### config.mk
export PLATFORM = ihp-sg13g2
export DESIGN_NAME = ones_checksum_check
export DESIGN_NICKNAME = d
export VERILOG_FILES = /design/src/rtl/ones_checksum_pkg.sv /design/src/rtl/ones_checksum_check_add4.sv /design/src/rtl/ones_checksum_check.sv
export SDC_FILE = /design/constraint.sdc
export NUM_CORES = 1
export LEC_CHECK = 0
export CAP_MARGIN = 40
export CORE_AREA = 18 18 81 84
export DETAILED_ROUTE_END_ITERATION = 8
export DIE_AREA = 0 0 99 102
export DONT_BUFFER_PORTS = 1
export GPL_ROUTABILITY_DRIVEN = 1
export GPL_TIMING_DRIVEN = 0
export PLACE_DENSITY = 0.76
export RECOVER_POWER = 100
export SLEW_MARGIN = 30
export SYNTH_ARGS = -nofsm -noshare
export SYNTH_HDL_FRONTEND = slang
export SYNTH_SLANG_ARGS = --single-unit
### constraint.sdc
create_clock -name clk -period 2.7 [get_ports clk]
set_clock_uncertainty 0.15 [all_clocks]
set_input_delay 0.405 -clock clk [delete_from_list [all_inputs] [get_ports clk]]
set_output_delay 0.405 -clock clk [all_outputs]
set_load 0.02 [all_outputs]
### src/rtl/ones_checksum_pkg.sv
// Shared definitions for the nibble-wide one's-complement checksum checker:
// FSM state encoding and the one's-complement "negative zero" target value.
package ones_checksum_pkg;

    typedef enum logic [1:0] {
        ST_IDLE  = 2'b00,
        ST_ACCUM = 2'b01,
        ST_DONE  = 2'b10
    } state_t;

    // A frame whose nibbles (checksum included) sum to all-ones is intact.
    localparam logic [3:0] ONES_NEG_ZERO = 4'hF;

endpackage

### src/rtl/ones_checksum_check_add4.sv
// 4-bit one's-complement adder: carry out of bit 3 wraps back into bit 0.
module ones_add4 (
    input  logic [3:0] a,
    input  logic [3:0] b,
    output logic [3:0] y
);

    logic [4:0] w_raw;

    // Worst case 4'hF + 4'hF = 5'h1E, so the wrapped add can never carry again.
    always_comb begin
        w_raw = {1'b0, a} + {1'b0, b};
        y     = w_raw[3:0] + {3'b000, w_raw[4]};
    end

endmodule

### src/rtl/ones_checksum_check.sv
// Frame checker: accumulates nibbles with end-around carry and posts a one-cycle
// done pulse with ok (sum is negative zero) or err (frame longer than MAX_WORDS).
module ones_checksum_check
    import ones_checksum_pkg::*;
#(
    parameter int MAX_WORDS = 16
) (
    input  logic       clk,
    input  logic       rst_n,
    input  logic       start,
    input  logic       valid,
    input  logic [3:0] data,
    input  logic       last,
    output logic       busy,
    output logic       done,
    output logic       ok,
    output logic       err,
    output logic [3:0] sum,
    output logic [7:0] count
);

    localparam logic [7:0] MAX_CNT = 8'(MAX_WORDS);

    state_t     r_state;
    logic       r_busy;
    logic       r_done;
    logic       r_ok;
    logic       r_err;
    logic [3:0] r_sum;
    logic [7:0] r_count;

    logic [3:0] w_add;
    logic [3:0] w_first_sum;
    logic [7:0] w_first_cnt;
    logic       w_first_end;
    logic       w_full;

    ones_add4 u_add (
        .a (r_sum),
        .b (data),
        .y (w_add)
    );

    // Values loaded by a start strobe; a start with valid takes data as nibble one.
    always_comb begin
        w_first_sum = 4'h0;
        w_first_cnt = 8'h00;
        w_first_end = 1'b0;
        if (valid) begin
            w_first_sum = data;
            w_first_cnt = 8'h01;
            w_first_end = last;
        end else begin
            w_first_sum = 4'h0;
            w_first_cnt = 8'h00;
            w_first_end = 1'b0;
        end
        w_full = (r_count == MAX_CNT);
    end

    // Frame sequencing FSM; every output is a register updated here.
    always_ff @(posedge clk) begin
        if (!rst_n) begin
            r_state <= ST_IDLE;
            r_busy  <= 1'b0;
            r_done  <= 1'b0;
            r_ok    <= 1'b0;
            r_err   <= 1'b0;
            r_sum   <= 4'h0;
            r_count <= 8'h00;
        end else begin
            case (r_state)
                ST_IDLE: begin
                    r_done <= 1'b0;
                    if (start) begin
                        r_ok    <= 1'b0;
                        r_err   <= 1'b0;
                        r_sum   <= w_first_sum;
                        r_count <= w_first_cnt;
                        if (w_first_end) begin
                            r_state <= ST_DONE;
                            r_busy  <= 1'b0;
                            r_done  <= 1'b1;
                            r_ok    <= (w_first_sum == ONES_NEG_ZERO);
                        end else begin
                            r_state <= ST_ACCUM;
                            r_busy  <= 1'b1;
                        end
                    end else begin
                        r_state <= ST_IDLE;
                        r_busy  <= 1'b0;
                    end
                end
                ST_ACCUM: begin
                    r_done <= 1'b0;
                    // A start here silently abandons the running frame.
                    if (start) begin
                        r_ok    <= 1'b0;
                        r_err   <= 1'b0;
                        r_sum   <= w_first_sum;
                        r_count <= w_first_cnt;
                        if (w_first_end) begin
                            r_state <= ST_DONE;
                            r_busy  <= 1'b0;
                            r_done  <= 1'b1;
                            r_ok    <= (w_first_sum == ONES_NEG_ZERO);
                        end else begin
                            r_state <= ST_ACCUM;
                            r_busy  <= 1'b1;
                        end
                    end else if (valid) begin
                        if (w_full) begin
                            r_state <= ST_DONE;
                            r_busy  <= 1'b0;
                            r_done  <= 1'b1;
                            r_ok    <= 1'b0;
                            r_err   <= 1'b1;
                        end else begin
                            r_sum   <= w_add;
                            r_count <= r_count + 8'h01;
                            if (last) begin
                                r_state <= ST_DONE;
                                r_busy  <= 1'b0;
                                r_done  <= 1'b1;
                                r_ok    <= (w_add == ONES_NEG_ZERO);
                            end else begin
                                r_state <= ST_ACCUM;
                                r_busy  <= 1'b1;
                            end
                        end
                    end else begin
                        r_state <= ST_ACCUM;
                        r_busy  <= 1'b1;
                    end
                end
                ST_DONE: begin
                    r_state <= ST_IDLE;
                    r_busy  <= 1'b0;
                    r_done  <= 1'b0;
                end
                default: begin
                    r_state <= ST_IDLE;
                    r_busy  <= 1'b0;
                    r_done  <= 1'b0;
                end
            endcase
        end
    end

    assign busy  = r_busy;
    assign done  = r_done;
    assign ok    = r_ok;
    assign err   = r_err;
    assign sum   = r_sum;
    assign count = r_count;

endmodule

[Yosys cells after proc, flatten, opt, wreduce, memory -nomap -nowiden]
Cells that the tools add are included.
Word-level totals
  output and inout bits: 16
  memory bits (read-only): 0
  memories kept: 0
  bits in registers: 18
  bits in latches: 0
  logic and storage cells: 70
  memory bits (writable): 0
  bits of input ports: 9
Operators by class
  shift-type cells: 0
  multiply operators: 0
  mux-type cells: 46
  equal/unequal tests: 9
  order comparisons: 0
  div/mod/pow operators: 0
  bitwise gates (word level): 0
  reduce and logical (&&, ||, !) cells: 5
  add/subtract/negate cells: 3
Operators by type and width (number)
  $mux 8: 4
  $mux 1: 24
  $mux 4: 5
  $pmux 8 s2: 1
  $mux 2: 6
  $reduce_and 4->1: 3
  $ne 3x3->1 const B: 3
  $add 8x1->8 const B: 1
  $eq 4x4->1 const B: 2
  $eq 8x5->1 const B: 1
  $pmux 1 s2: 4
  $pmux 4 s2: 1
  $add 4x4->5: 1
  $add 4x1->4: 1
  $ne 4x4->1 const B: 1
  $pmux 2 s2: 1
  $eq 2x1->1 const B: 1
  $logic_not 2->1: 1
  $ne 2x2->1 const B: 1
  $reduce_bool 2->1: 1

[Depth between registers and ports, before layout]
Gate-level depths: netlist of run 1.
  depth after elaboration: 8
  depth in mapped cells: 8
  mapped depth without buffers: 7

[Modules after synthesis]
Synthesis of run 1 repeated with hierarchy kept, for this count alone.
Second synthesis, totals
  cells, all modules: 150
  area, all modules: 2119.2 µm²
Modules (own cells, without submodules)
  ones_checksum_check: seq. area each 783.8 µm², area each 1587.6 µm², cells an instance 101, instances 1
  ones_add4: seq. area each 0.0 µm², area each 531.6 µm², cells an instance 49, instances 1

[Worst setup path after synthesis of run 1]
No wires, ideal clock.
  kind: input port to flip-flop
  start: in data[2]
  end: reg r_sum[0], in the netlist sum[0]
  setup time: 121 ps
  slack: 1059 ps
  data arrival time: 1370 ps
  stages: 8
  required time: 2429 ps
  path buffers: 1
  path through: buf_4 -> a22oi_1 -> o21ai_1 -> a221oi_1 -> xnor2_1 -> mux2_1 -> a221oi_1 -> nor2b_1
On the way
  cells in the longest elaborated chain, start to end: 6
RTL lines
  start, declared: line ones_checksum_check.sv:12  | input logic [3:0] data,
  $add 4x4->5: line ones_checksum_check_add4.sv:12  | w_raw = {1'b0, a} + {1'b0, b};
  $add 4x1->4: line ones_checksum_check_add4.sv:13  | y = w_raw[3:0] + {3'b000, w_raw[4]};
  $mux 4: line ones_checksum_check.sv:112  | if (w_full) begin
  $mux 4: line ones_checksum_check.sv:111  | end else if (valid) begin
  $mux 4: line ones_checksum_check.sv:97  | if (start) begin
  $pmux 4 s2: line ones_checksum_check.sv:72  | case (r_state)
  end signal, assigned: line ones_checksum_check.sv:78  | r_sum <= w_first_sum;
  end signal, assigned: line ones_checksum_check.sv:100  | r_sum <= w_first_sum;
  end signal, assigned: line ones_checksum_check.sv:119  | r_sum <= w_add;
  end, declared: line ones_checksum_check.sv:29  | logic [3:0] r_sum;
Every way passes these cells. The select of a mux whose other input is x is not followed.
A chain may end at the register's enable or synchronous reset.

[Worst setup path in the final report of run 1]
  start: reg r_sum[0], in the netlist sum[0]
  end: reg r_sum[0], in the netlist sum[0]
On the way
  cells in the longest elaborated chain, start to end: 6
RTL lines (line)
  $add 4x4->5: ones_checksum_check_add4.sv:12
  $add 4x1->4: ones_checksum_check_add4.sv:13
  $mux 4: ones_checksum_check.sv:112
  $mux 4: ones_checksum_check.sv:111
  $mux 4: ones_checksum_check.sv:97
  $pmux 4 s2: ones_checksum_check.sv:72
Every way passes these cells. The select of a mux whose other input is x is not followed.

==> flow_summary.json, run 1 <==
{
  "outcome": "finished clean",
  "p_leak_nw": 101.6,
  "post-cts-setup-buffers": 0,
  "cts.clk_slew.worst_paths_ns": 0.05,
  "fillers": 241,
  "swShare_pct": 21.09,
  "well_tap_count": 0,
  "p_per_area_nw_per_um2": 205.1,
  "cp_max_fo": 8,
  "min_period_ns": 2.193,
  "worstSkewPairLatency_ns": 0.18,
  "fmax_mhz": 456.0,
  "internal-power_mw": 0.3986,
  "cts_resized": 0,
  "drive_gt1_share_pct": 6.878,
  "power.switching_mw": 0.1066,
  "die_w_um": 99,
  "cts_buffer_depth": 2,
  "min_from": "valid",
  "cts_buffers": 5,
  "yosysTopAreaCell": "dfrbpq_1",
  "finalCritPeriodShare_pct": 81.21,
  "ant_nets": 0,
  "synthTopCellsByArea": "dfrbpq_1 34%, xnor2_1 5.7%, nor2_1 5.4%",
  "drv_fanout": 0,
  "synthesis.area_um2": 2299,
  "reg2reg_from": "sum[0]",
  "die_y_um": 102,
  "drtPass1Iterations": 4,
  "hold_path.class": "input port to flip-flop",
  "die-area_um2": 10100,
  "hold_buffers": 0,
  "ys_ff_latch": 16,
  "crit_path_end_kind": "flip-flop",
  "fp-row-count": 17,
  "syn_avg_cell_area_um2": 14.10,
  "dp_hpwl_um": 3565,
  "drt-initial-drc-count": 141,
  "start_util_pct": 57.33,
  "critPathKind": "flip-flop to flip-flop",
  "setup_viol": 0,
  "drc_errors": 0,
  "cts-htree-levels": 2,
  "setup_tns_ns": 0,
  "synth-seq-area-share_pct": 34.10,
  "cp.arrival_ns": 2.12,
  "whs_path_depth": 1,
  "syn2layout_area_growth_pct": 7.183,
  "p_seq_share_pct": 66.9,
  "r2r_cells": 9,
  "grt_use_total_pct": 6.790,
  "cts_tree": "done",
  "io_buffers": 0,
  "tightest_slew_ns": 0.3200,
  "wl_um": 4463,
  "yosysWarnings": 1,
  "num_vias": 1203,
  "viasPerCell": 6.365,
  "hold-path-endpoint": "busy",
  "nets": 200,
  "max_slew_margin_pct": 87.24,
  "core-area_um2": 4010,
  "first_global_vias": 1161,
  "ys_types": 30,
  "cts_root_buf": "buf_2",
  "p_clk_share_pct": 16.8,
  "grt_pass1_wl_um": 7466,
  "final-max-slew-violation-count": 0,
  "maxCapViolCount": 0,
  "syn_inst": 163,
  "grt_max_degree": 9,
  "wire_per_inst_um": 23.61,
  "num_antenna_cells": 0,
  "grt_antenna_before_repair": 0,
  "combPwrFrac_pct": 16.2,
  "grt_setup_unrepaired": "no",
  "cp-start-kind": "flip-flop",
  "finalHoldViolCount": 0,
  "yosys.area.top_type_share_pct": 34.10,
  "regToRegSetupSlack_ns": 0.51,
  "p_total_mw": 0.5053,
  "place_congestion": 0.4679,
  "numClockSinks": 16,
  "critPathRequiredTime_ns": 2.62,
  "r2r_end": "sum[0]",
  "peakVddDrop_mv": 1.852,
  "ios": 25,
  "grt_overflow_total": 0
}
[how the worst max path moves through the flow]
| stage | slack (ns) | start | cells past startpoint | to |
|---|---|---|---|---|
| final | 0.51 | sum[0] | 9 | sum[0] |
| after global routing | 0.41 | sum[0] | 9 | sum[0] |
| after CTS | 0.84 | sum[0] | 9 | sum[0] |
| after detailed placement | 0.77 | data[2] | 9 | sum[0] |
| after global placement | 0.95 | data[2] | 8 | sum[0] |
| after floorplan | 1.06 | data[2] | 8 | sum[0] |
[critical path: stages, from the launching register on]
cell and delay, ns:
dfrbpq_1 0.23, dlygate4sd3_1 0.43, buf_1 0.16, a22oi_1 0.20, nor2_1 0.09, a221oi_1 0.29, xnor2_1 0.16, mux2_1 0.19
a221oi_1 0.13, nor2b_1 0.05
[metrics by stage]
step | setup WS, ns | utilization, % | cell area [µm²] | hold WS (ns) | instances
5_1_grt | 0.4106 | 61.45 | 2464 | 0.1340 | 189
6_report | 0.5072 | 61.45 | 2464 | 0.1535 | 189
2_1_floorplan | 1.059 | - | 2408 | 0.1722 | 178
3_5_place_dp | 0.7713 | 61.13 | 2451 | 0.1999 | 184
4_1_cts | 0.8371 | 62.26 | 2497 | 0.1517 | 189
3_3_place_gp | 0.9458 | 60.05 | 2408 | 0.2028 | 178
[cell usage after synthesis (all sizes together)]
cell type  instances
nor4               5
buf                9
xnor2              9
and2               2
dfrbpq            16
tiehi              1
nand4              5
a221oi             3
nand2             14
nor2              21
a21oi             11
or2                2
a22oi              4
o21ai             11
nor3               4
or4                2
nand3              9
inv                4
a21o               5
and4               2
and3               3
nand2b             4
mux2               3
nor2b              9
xor2               5
[cell usage in the layout, fill, tap and decap left out, types with 3 or more instances in the layout]
cell type and count:
inv_1 4, nand2b_1 4, nor3_1 4, buf_2 7
buf_1 8, buf_4 4, nand2_1 14, nor4_1 5
nand3_1 9, dfrbpq_1 16, tiehi 16, a221oi_1 3
a22oi_1 4, mux2_1 3, xnor2_1 9, a21oi_1 11
a21o_1 5, nor2b_1 9, nor2_1 19, and3_1 3
nand4_1 5, xor2_1 5, o21ai_1 11
[power groups by stage]
stage	clock network (mW)	registers [mW]	logic, mW
6_report	0.0851	0.338	0.0821
5_1_grt	0.101	0.338	0.0920
4_1_cts	0.0897	0.339	0.0832
3_5_place_dp	0	0.343	0.0827
3_3_place_gp	0	0.343	0.0782
2_1_floorplan	0	0.341	0.0672
[area by class of cell]
cell class | instances | area, µm² | area share [%]
multi-input combinational | 133 | 1346 | 54.64
sequential | 16 | 783.8 | 31.81
tie | 16 | 116.1 | 4.713
buffer | 9 | 107.1 | 4.345
clock buffer | 5 | 45.36 | 1.841
timing repair buffer | 6 | 43.55 | 1.767
inverter | 4 | 21.77 | 0.8837
[cell families after synthesis]
group | count (synthesis) | synth area share, %
simple gates | 82 | 32.91
compound gates | 34 | 15.23
flops | 16 | 34.10
xor+xnor | 14 | 8.840
buf+inv | 13 | 6.236
mux | 3 | 2.368
other cells | 1 | 0.3157
[state kept, by name, indices dropped and copies added (netlist names)]
name / flops
err: 1
r_state: 1
busy: 1
ok: 1
count: 8
sum: 4
[per-layer routing]
layer | GRT usage, % | routed length [µm]
Metal5 | 0 | 4
Metal4 | 0.1410 | 203
Metal3 | 9.067 | 1647
Metal2 | 18.99 | 2607
Note: power is estimated with default switching activity, not from simulation.
==> run 2: changes to the inputs <==
--- a/config.mk
+++ b/config.mk
@@ -5,6 +5,7 @@
 export SDC_FILE = /design/constraint.sdc
 export NUM_CORES = 1
 export LEC_CHECK = 0
+export ABC_AREA = 1
 export CAP_MARGIN = 40
 export CORE_AREA = 18 18 81 84
 export DETAILED_ROUTE_END_ITERATION = 8
@@ -12,7 +13,6 @@
 export DONT_BUFFER_PORTS = 1
 export GPL_ROUTABILITY_DRIVEN = 1
 export GPL_TIMING_DRIVEN = 0
-export PLACE_DENSITY = 0.76
 export RECOVER_POWER = 100
 export SLEW_MARGIN = 30
 export SYNTH_ARGS = -nofsm -noshare
==> constraint.sdc (replaced) <==
create_clock -name clk -period 2.1 [get_ports clk]
set_clock_uncertainty 0.15 [all_clocks]
set_input_delay 0.315 -clock clk [delete_from_list [all_inputs] [get_ports clk]]
set_output_delay 0.315 -clock clk [all_outputs]
set_load 0.02 [all_outputs]
==> flow_summary.json, run 2 <==
{
  "grt_setup_unrepaired": "no",
  "peakVddDrop_mv": 2.624,
  "core-area_um2": 4010,
  "synth_most_common_cell": "nand2_1",
  "grt_max_degree": 9,
  "finalCritPeriodShare_pct": 79.26,
  "fillers": 250,
  "setup_viol": 0,
  "p_leak_nw": 127.8,
  "grt_antenna_before_repair": 0,
  "grt_pass1_wl_um": 5803,
  "viasPerCell": 5.673,
  "min_period_ns": 1.665,
  "cts_resized": 0,
  "synth_ff_type": "dfrbpq_1",
  "netlist_top_cells_count": "25 x nand2_1, 17 x inv_1, 17 x nor2_1",
  "regToRegSetupSlack_ns": 0.44,
  "fmax_mhz": 600.8,
  "cts_root_buf": "buf_2",
  "yosys.area.top_type_share_pct": 41.94,
  "die-area_um2": 10100,
  "drt-initial-drc-count": 79,
  "wire_per_inst_um": 21.56,
  "tightest_slew_ns": 0.2437,
  "crit_path_max_incr_delay_ns": 0.26,
  "cts.clk_slew.worst_paths_ns": 0.06,
  "ant_nets": 0,
  "die_w_um": 99,
  "synthesis.area_um2": 1869,
  "syn_inst": 142,
  "drv_fanout": 0,
  "crit_family": "simple AND/OR/NAND/NOR gates",
  "multiInputGateArea_um2": 923.5,
  "final-max-slew-violation-count": 0,
  "drtPass1Iterations": 4,
  "io_buffers": 0,
  "hold_path.class": "input port to flip-flop",
  "slowest_stage": "dfrbpq_1",
  "critPathRequiredTime_ns": 1.98,
  "cts-htree-levels": 2,
  "nets": 176,
  "maxCapViolCount": 0,
  "grt_use_total_pct": 5.403,
  "mostFrequentLayoutCell": "nand2_1",
  "cp_max_fo": 8,
  "drc_errors": 0,
  "mostFrequentLayoutCells": "27 x nand2_1, 18 x nor2_1, 17 x inv_1",
  "syn_avg_cell_area_um2": 13.16,
  "setup_tns_ns": 0,
  "drive_gt1_share_pct": 6.667,
  "outcome": "finished clean",
  "finalHoldViolCount": 0,
  "worstSkewPairLatency_ns": 0.18,
  "largest_reg_flops": 8,
  "synthTopCellsByArea": "dfrbpq_1 42%, nand2_1 9.7%, nor2_1 6.6%",
  "place_congestion": 0.4647,
  "ys_types": 24,
  "start_util_pct": 46.61,
  "crit_path_end_kind": "flip-flop",
  "synth-seq-area-share_pct": 41.94,
  "die_y_um": 102,
  "critPathKind": "flip-flop to flip-flop",
  "cts_buffer_depth": 2,
  "grt_overflow_total": 0,
  "first_global_vias": 922,
  "num_antenna_cells": 0,
  "well_tap_count": 0,
  "cp-start-kind": "flip-flop",
  "ios": 25,
  "crit_path_cell_trace": "nor2_1, nand3_1, nor2_1, nand2_1, nand2_1, buf_1, inv_4, nand2_1, nor3_1, nor3_1",
  "syn2layout_area_growth_pct": 8.058,
  "fp-row-count": 17,
  "cts_buffers": 5,
  "cp.arrival_ns": 1.54,
  "max_slew_margin_pct": 90.28,
  "yosysWarnings": 1,
  "num_vias": 936,
  "hold_buffers": 0,
  "post-cts-setup-buffers": 0,
  "dp_hpwl_um": 2912,
  "wl_um": 3557,
  "cts_tree": "done",
  "numClockSinks": 16,
  "crit_top_cell": "nand2_1",
  "p_per_area_nw_per_um2": 318.1,
  "worst-path-buf-inv": 2,
  "p_total_mw": 0.6424,
  "ys_ff_latch": 16,
  "yosysTopAreaCell": "dfrbpq_1",
  "regArea_um2": 783.8
}
run 2: area by class of cell:
cell class              count  share of cell area, %
flip-flops and latches     16                  38.81
repair buffers              3                  1.078
tie cells                  16                  5.750
clock buffers               5                  2.246
multi-input cells         104                  45.73
inverters                  20                  6.020
plain buffers               1                 0.3594
run 2: kinds of logic (layout without fill, tap and decap cells):
| family | Yosys count | after routing | synth area share, % |
|---|---|---|---|
| xor gates and xnor gates | 7 | 7 | 5.437 |
| DFF | 16 | 16 | 41.94 |
| other | 1 | 16 | 0.3884 |
| and+or+nand+nor | 71 | 71 | 32.04 |
| AOI/OAI and AO/OA | 26 | 26 | 13.30 |
| buffers and inverters | 21 | 29 | 6.893 |
run 2: final timing paths:
| path | cells past startpoint | from | end |
|---|---|---|---|
| max | 10 | count[1] | count[6] |
| min | 2 | start | r_state[1] |
| max reg2reg | 10 | count[1] | count[6] |
| min reg2reg | 2 | err | err |
run 2: per-layer routing:
metal | track usage [%] | routed length, µm | part of all wire [%]
Metal4 | 0 | 107 | 3.0
Metal5 | 0 | 0 | 0
Metal3 | 7.915 | 1422 | 40
Metal2 | 14.34 | 2027 | 57
run 2: through the flow:
step                utilization (%)  setup WS (ns)  instances  cell area (µm²)  hold WS [ns]
floorplan                         -         0.8141        157             1978        0.1722
global placement              49.32         0.6751        157             1978        0.2023
detailed placement            49.86         0.5595        160             1999        0.2056
CTS                           51.00         0.5351        165             2045       0.08627
global route                  50.36         0.2603        165             2019       0.06888
finish                        50.36         0.4355        165             2019       0.09885
run 2: report_power, final:
group	switching, mW	internal [mW]
clock network	0.0648	0.0470
registers	0.0185	0.428
logic	0.0543	0.0293
run 2: worst register-to-register path: cells and delay by family, from the launching register on:
kind                   cells  stage delay [ns]
buffers and inverters      2             0.30
and+or+nand+nor            8             0.81
DFF                        1             0.26
==> run 3: changes to the inputs <==
--- a/config.mk
+++ b/config.mk
@@ -13,6 +13,7 @@
 export DONT_BUFFER_PORTS = 1
 export GPL_ROUTABILITY_DRIVEN = 1
 export GPL_TIMING_DRIVEN = 0
+export PLACE_DENSITY = 0.67
 export RECOVER_POWER = 100
 export SLEW_MARGIN = 30
 export SYNTH_ARGS = -nofsm -noshare
==> constraint.sdc (replaced) <==
create_clock -name clk -period 1.5 [get_ports clk]
set_clock_uncertainty 0.15 [all_clocks]
set_input_delay 0.225 -clock clk [delete_from_list [all_inputs] [get_ports clk]]
set_output_delay 0.225 -clock clk [all_outputs]
set_load 0.02 [all_outputs]
==> flow_summary.json, run 3 (synthesis gave the netlist of run 2 again) <==
{
  "crit_path_end_kind": "flip-flop",
  "well_tap_count": 0,
  "setup_viol": 0,
  "slowest_stage": "dfrbpq_1",
  "numClockSinks": 16,
  "first_global_vias": 960,
  "grt_max_degree": 9,
  "crit_path_cell_trace": "inv_1, nor3_2, buf_1, inv_1, o21ai_1, nand2_1, o21ai_1, a21oi_1",
  "finalHoldViolCount": 0,
  "drtPass1Iterations": 4,
  "cts_buffers": 5,
  "p_seq_share_pct": 69.0,
  "ant_nets": 0,
  "num_vias": 984,
  "die_w_um": 99,
  "wire_per_inst_um": 21.63,
  "tightest_slew_ns": 0.2384,
  "grt_pass1_wl_um": 6048,
  "core-area_um2": 4010,
  "dp_hpwl_um": 2946,
  "critPathRequiredTime_ns": 1.42,
  "num_antenna_cells": 0,
  "worst-path-buf-inv": 3,
  "drt-initial-drc-count": 93,
  "fp-row-count": 17,
  "drv_fanout": 0,
  "outcome": "finished clean",
  "place_congestion": 0.4736,
  "io_buffers": 0,
  "cts_tree": "done",
  "cts_root_buf": "buf_2",
  "p_total_mw": 0.9142,
  "swShare_pct": 21.54,
  "largest_reg_flops": 8,
  "nets": 181,
  "finalCritPeriodShare_pct": 91.61,
  "worstSkewPairLatency_ns": 0.19,
  "cts_buffer_depth": 2,
  "mostFrequentLayoutCells": "24 x nand2_1, 17 x inv_1, 16 x tiehi",
  "p_leak_nw": 122.9,
  "p_per_area_nw_per_um2": 428.8,
  "critPathKind": "flip-flop to flip-flop",
  "start_util_pct": 46.61,
  "ios": 25,
  "crit_path_max_incr_delay_ns": 0.26,
  "grt_overflow_total": 0,
  "min_period_ns": 1.374,
  "internal-power_mw": 0.7172,
  "grt_antenna_before_repair": 0,
  "crit_family": "buffers and inverters",
  "dr_wl_metal3_um": 1468,
  "die-area_um2": 10100,
  "dr_wl_metal4_um": 174,
  "drc_errors": 0,
  "drive_gt1_share_pct": 16.47,
  "maxCapViolCount": 0,
  "grt_use_total_pct": 5.601,
  "power.switching_mw": 0.1969,
  "final-max-slew-violation-count": 0,
  "cp.arrival_ns": 1.29,
  "wl_metal2_um": 2034,
  "combPwrFrac_pct": 13.7,
  "top_layer_used": "Metal4",
  "cts.clk_slew.worst_paths_ns": 0.06,
  "syn2layout_area_growth_pct": 14.08,
  "p_clk_share_pct": 17.3,
  "hold_path.class": "input port to flip-flop",
  "cp-start-kind": "flip-flop",
  "die_y_um": 102,
  "peakVddDrop_mv": 3.986,
  "cp_max_fo": 8,
  "max_slew_margin_pct": 90.49,
  "fmax_mhz": 727.7,
  "cts-htree-levels": 2,
  "hold_slack_ns": 0.03026,
  "viasPerCell": 5.788,
  "mostFrequentLayoutCell": "nand2_1",
  "wl_um": 3677
}
-- run 3: cell count changes in the layout (fill, tap and decap cells not counted) --
cell,change
dfrbpq_1,-8
dfrbpq_2,+8
nand2_1,-3
nand2_2,+3
nor2_1,-3
nor2_2,+3
buf_1,+2
dlygate4sd3_1,+2
nor3_1,-2
nor3_2,+2
buf_4,+1
-- run 3: area by class of cell --
class / count / area, µm²
tie: 16 / 116.1
inverter: 20 / 121.6
clock buffer: 5 / 45.36
fill: 248 / 1878
multi-input combinational: 104 / 959.8
timing repair buffer: 8 / 83.46
sequential: 16 / 798.3
buffer: 1 / 7.258
-- run 3: path summary, 6_finish.rpt --
check | startpoint | endpoint | slack [ns] | cells past startpoint
setup reg to reg | busy | ok | 0.13 | 8
hold / removal | data[3] | sum[3] | 0.03 | 2
setup / recovery | busy | ok | 0.13 | 8
hold reg to reg | err | err | 0.21 | 2
-- run 3: routing by layer --
metal   up-vias  track usage (%)
Metal4        0           0.3761
Metal5        -                0
Metal1      515                -
Metal3       36            7.804
Metal2      433            15.00
-- run 3: worst register-to-register path, stage by stage, from the launching register on --
cell      delay, ns
dfrbpq_1       0.26
inv_1          0.09
nor3_2         0.13
buf_1          0.21
inv_1          0.09
o21ai_1        0.14
nand2_1        0.07
o21ai_1        0.09
a21oi_1        0.04
-- run 3: timing repair --
| item | 4_1_cts | 5_1_grt |
|---|---|---|
| setup endpoints to repair | 4 | 12 |
| hold endpoints to repair | 1 | 0 |
| setup buffers | 0 | 3 |
| gates resized for setup | 1 | 13 |
| hold buffers | 2 | 0 |
| cloned | 0 | 0 |
| pin swaps | 0 | 2 |
-- run 3: power groups by stage --
stage	Combinational, mW	Sequential (mW)	Clock, mW
after floorplan	0.0937	0.629	0
after global routing	0.144	0.632	0.186
after CTS	0.119	0.627	0.168
after global placement	0.110	0.635	0
final	0.125	0.631	0.158
after detailed placement	0.114	0.636	0
-- run 3: through the flow --
step	instances	worst slack (ns)	utilization [%]	setup TNS, ns	cell area (µm²)
global route	170	-0.004124	53.17	-0.004124	2132
global placement	157	0.08878	49.32	0	1978
floorplan	157	0.2555	-	0	1978
finish	170	0.1259	53.17	0	2132
detailed placement	160	-0.04285	49.86	-0.1134	1999
CTS	167	0.01561	51.86	0	2079
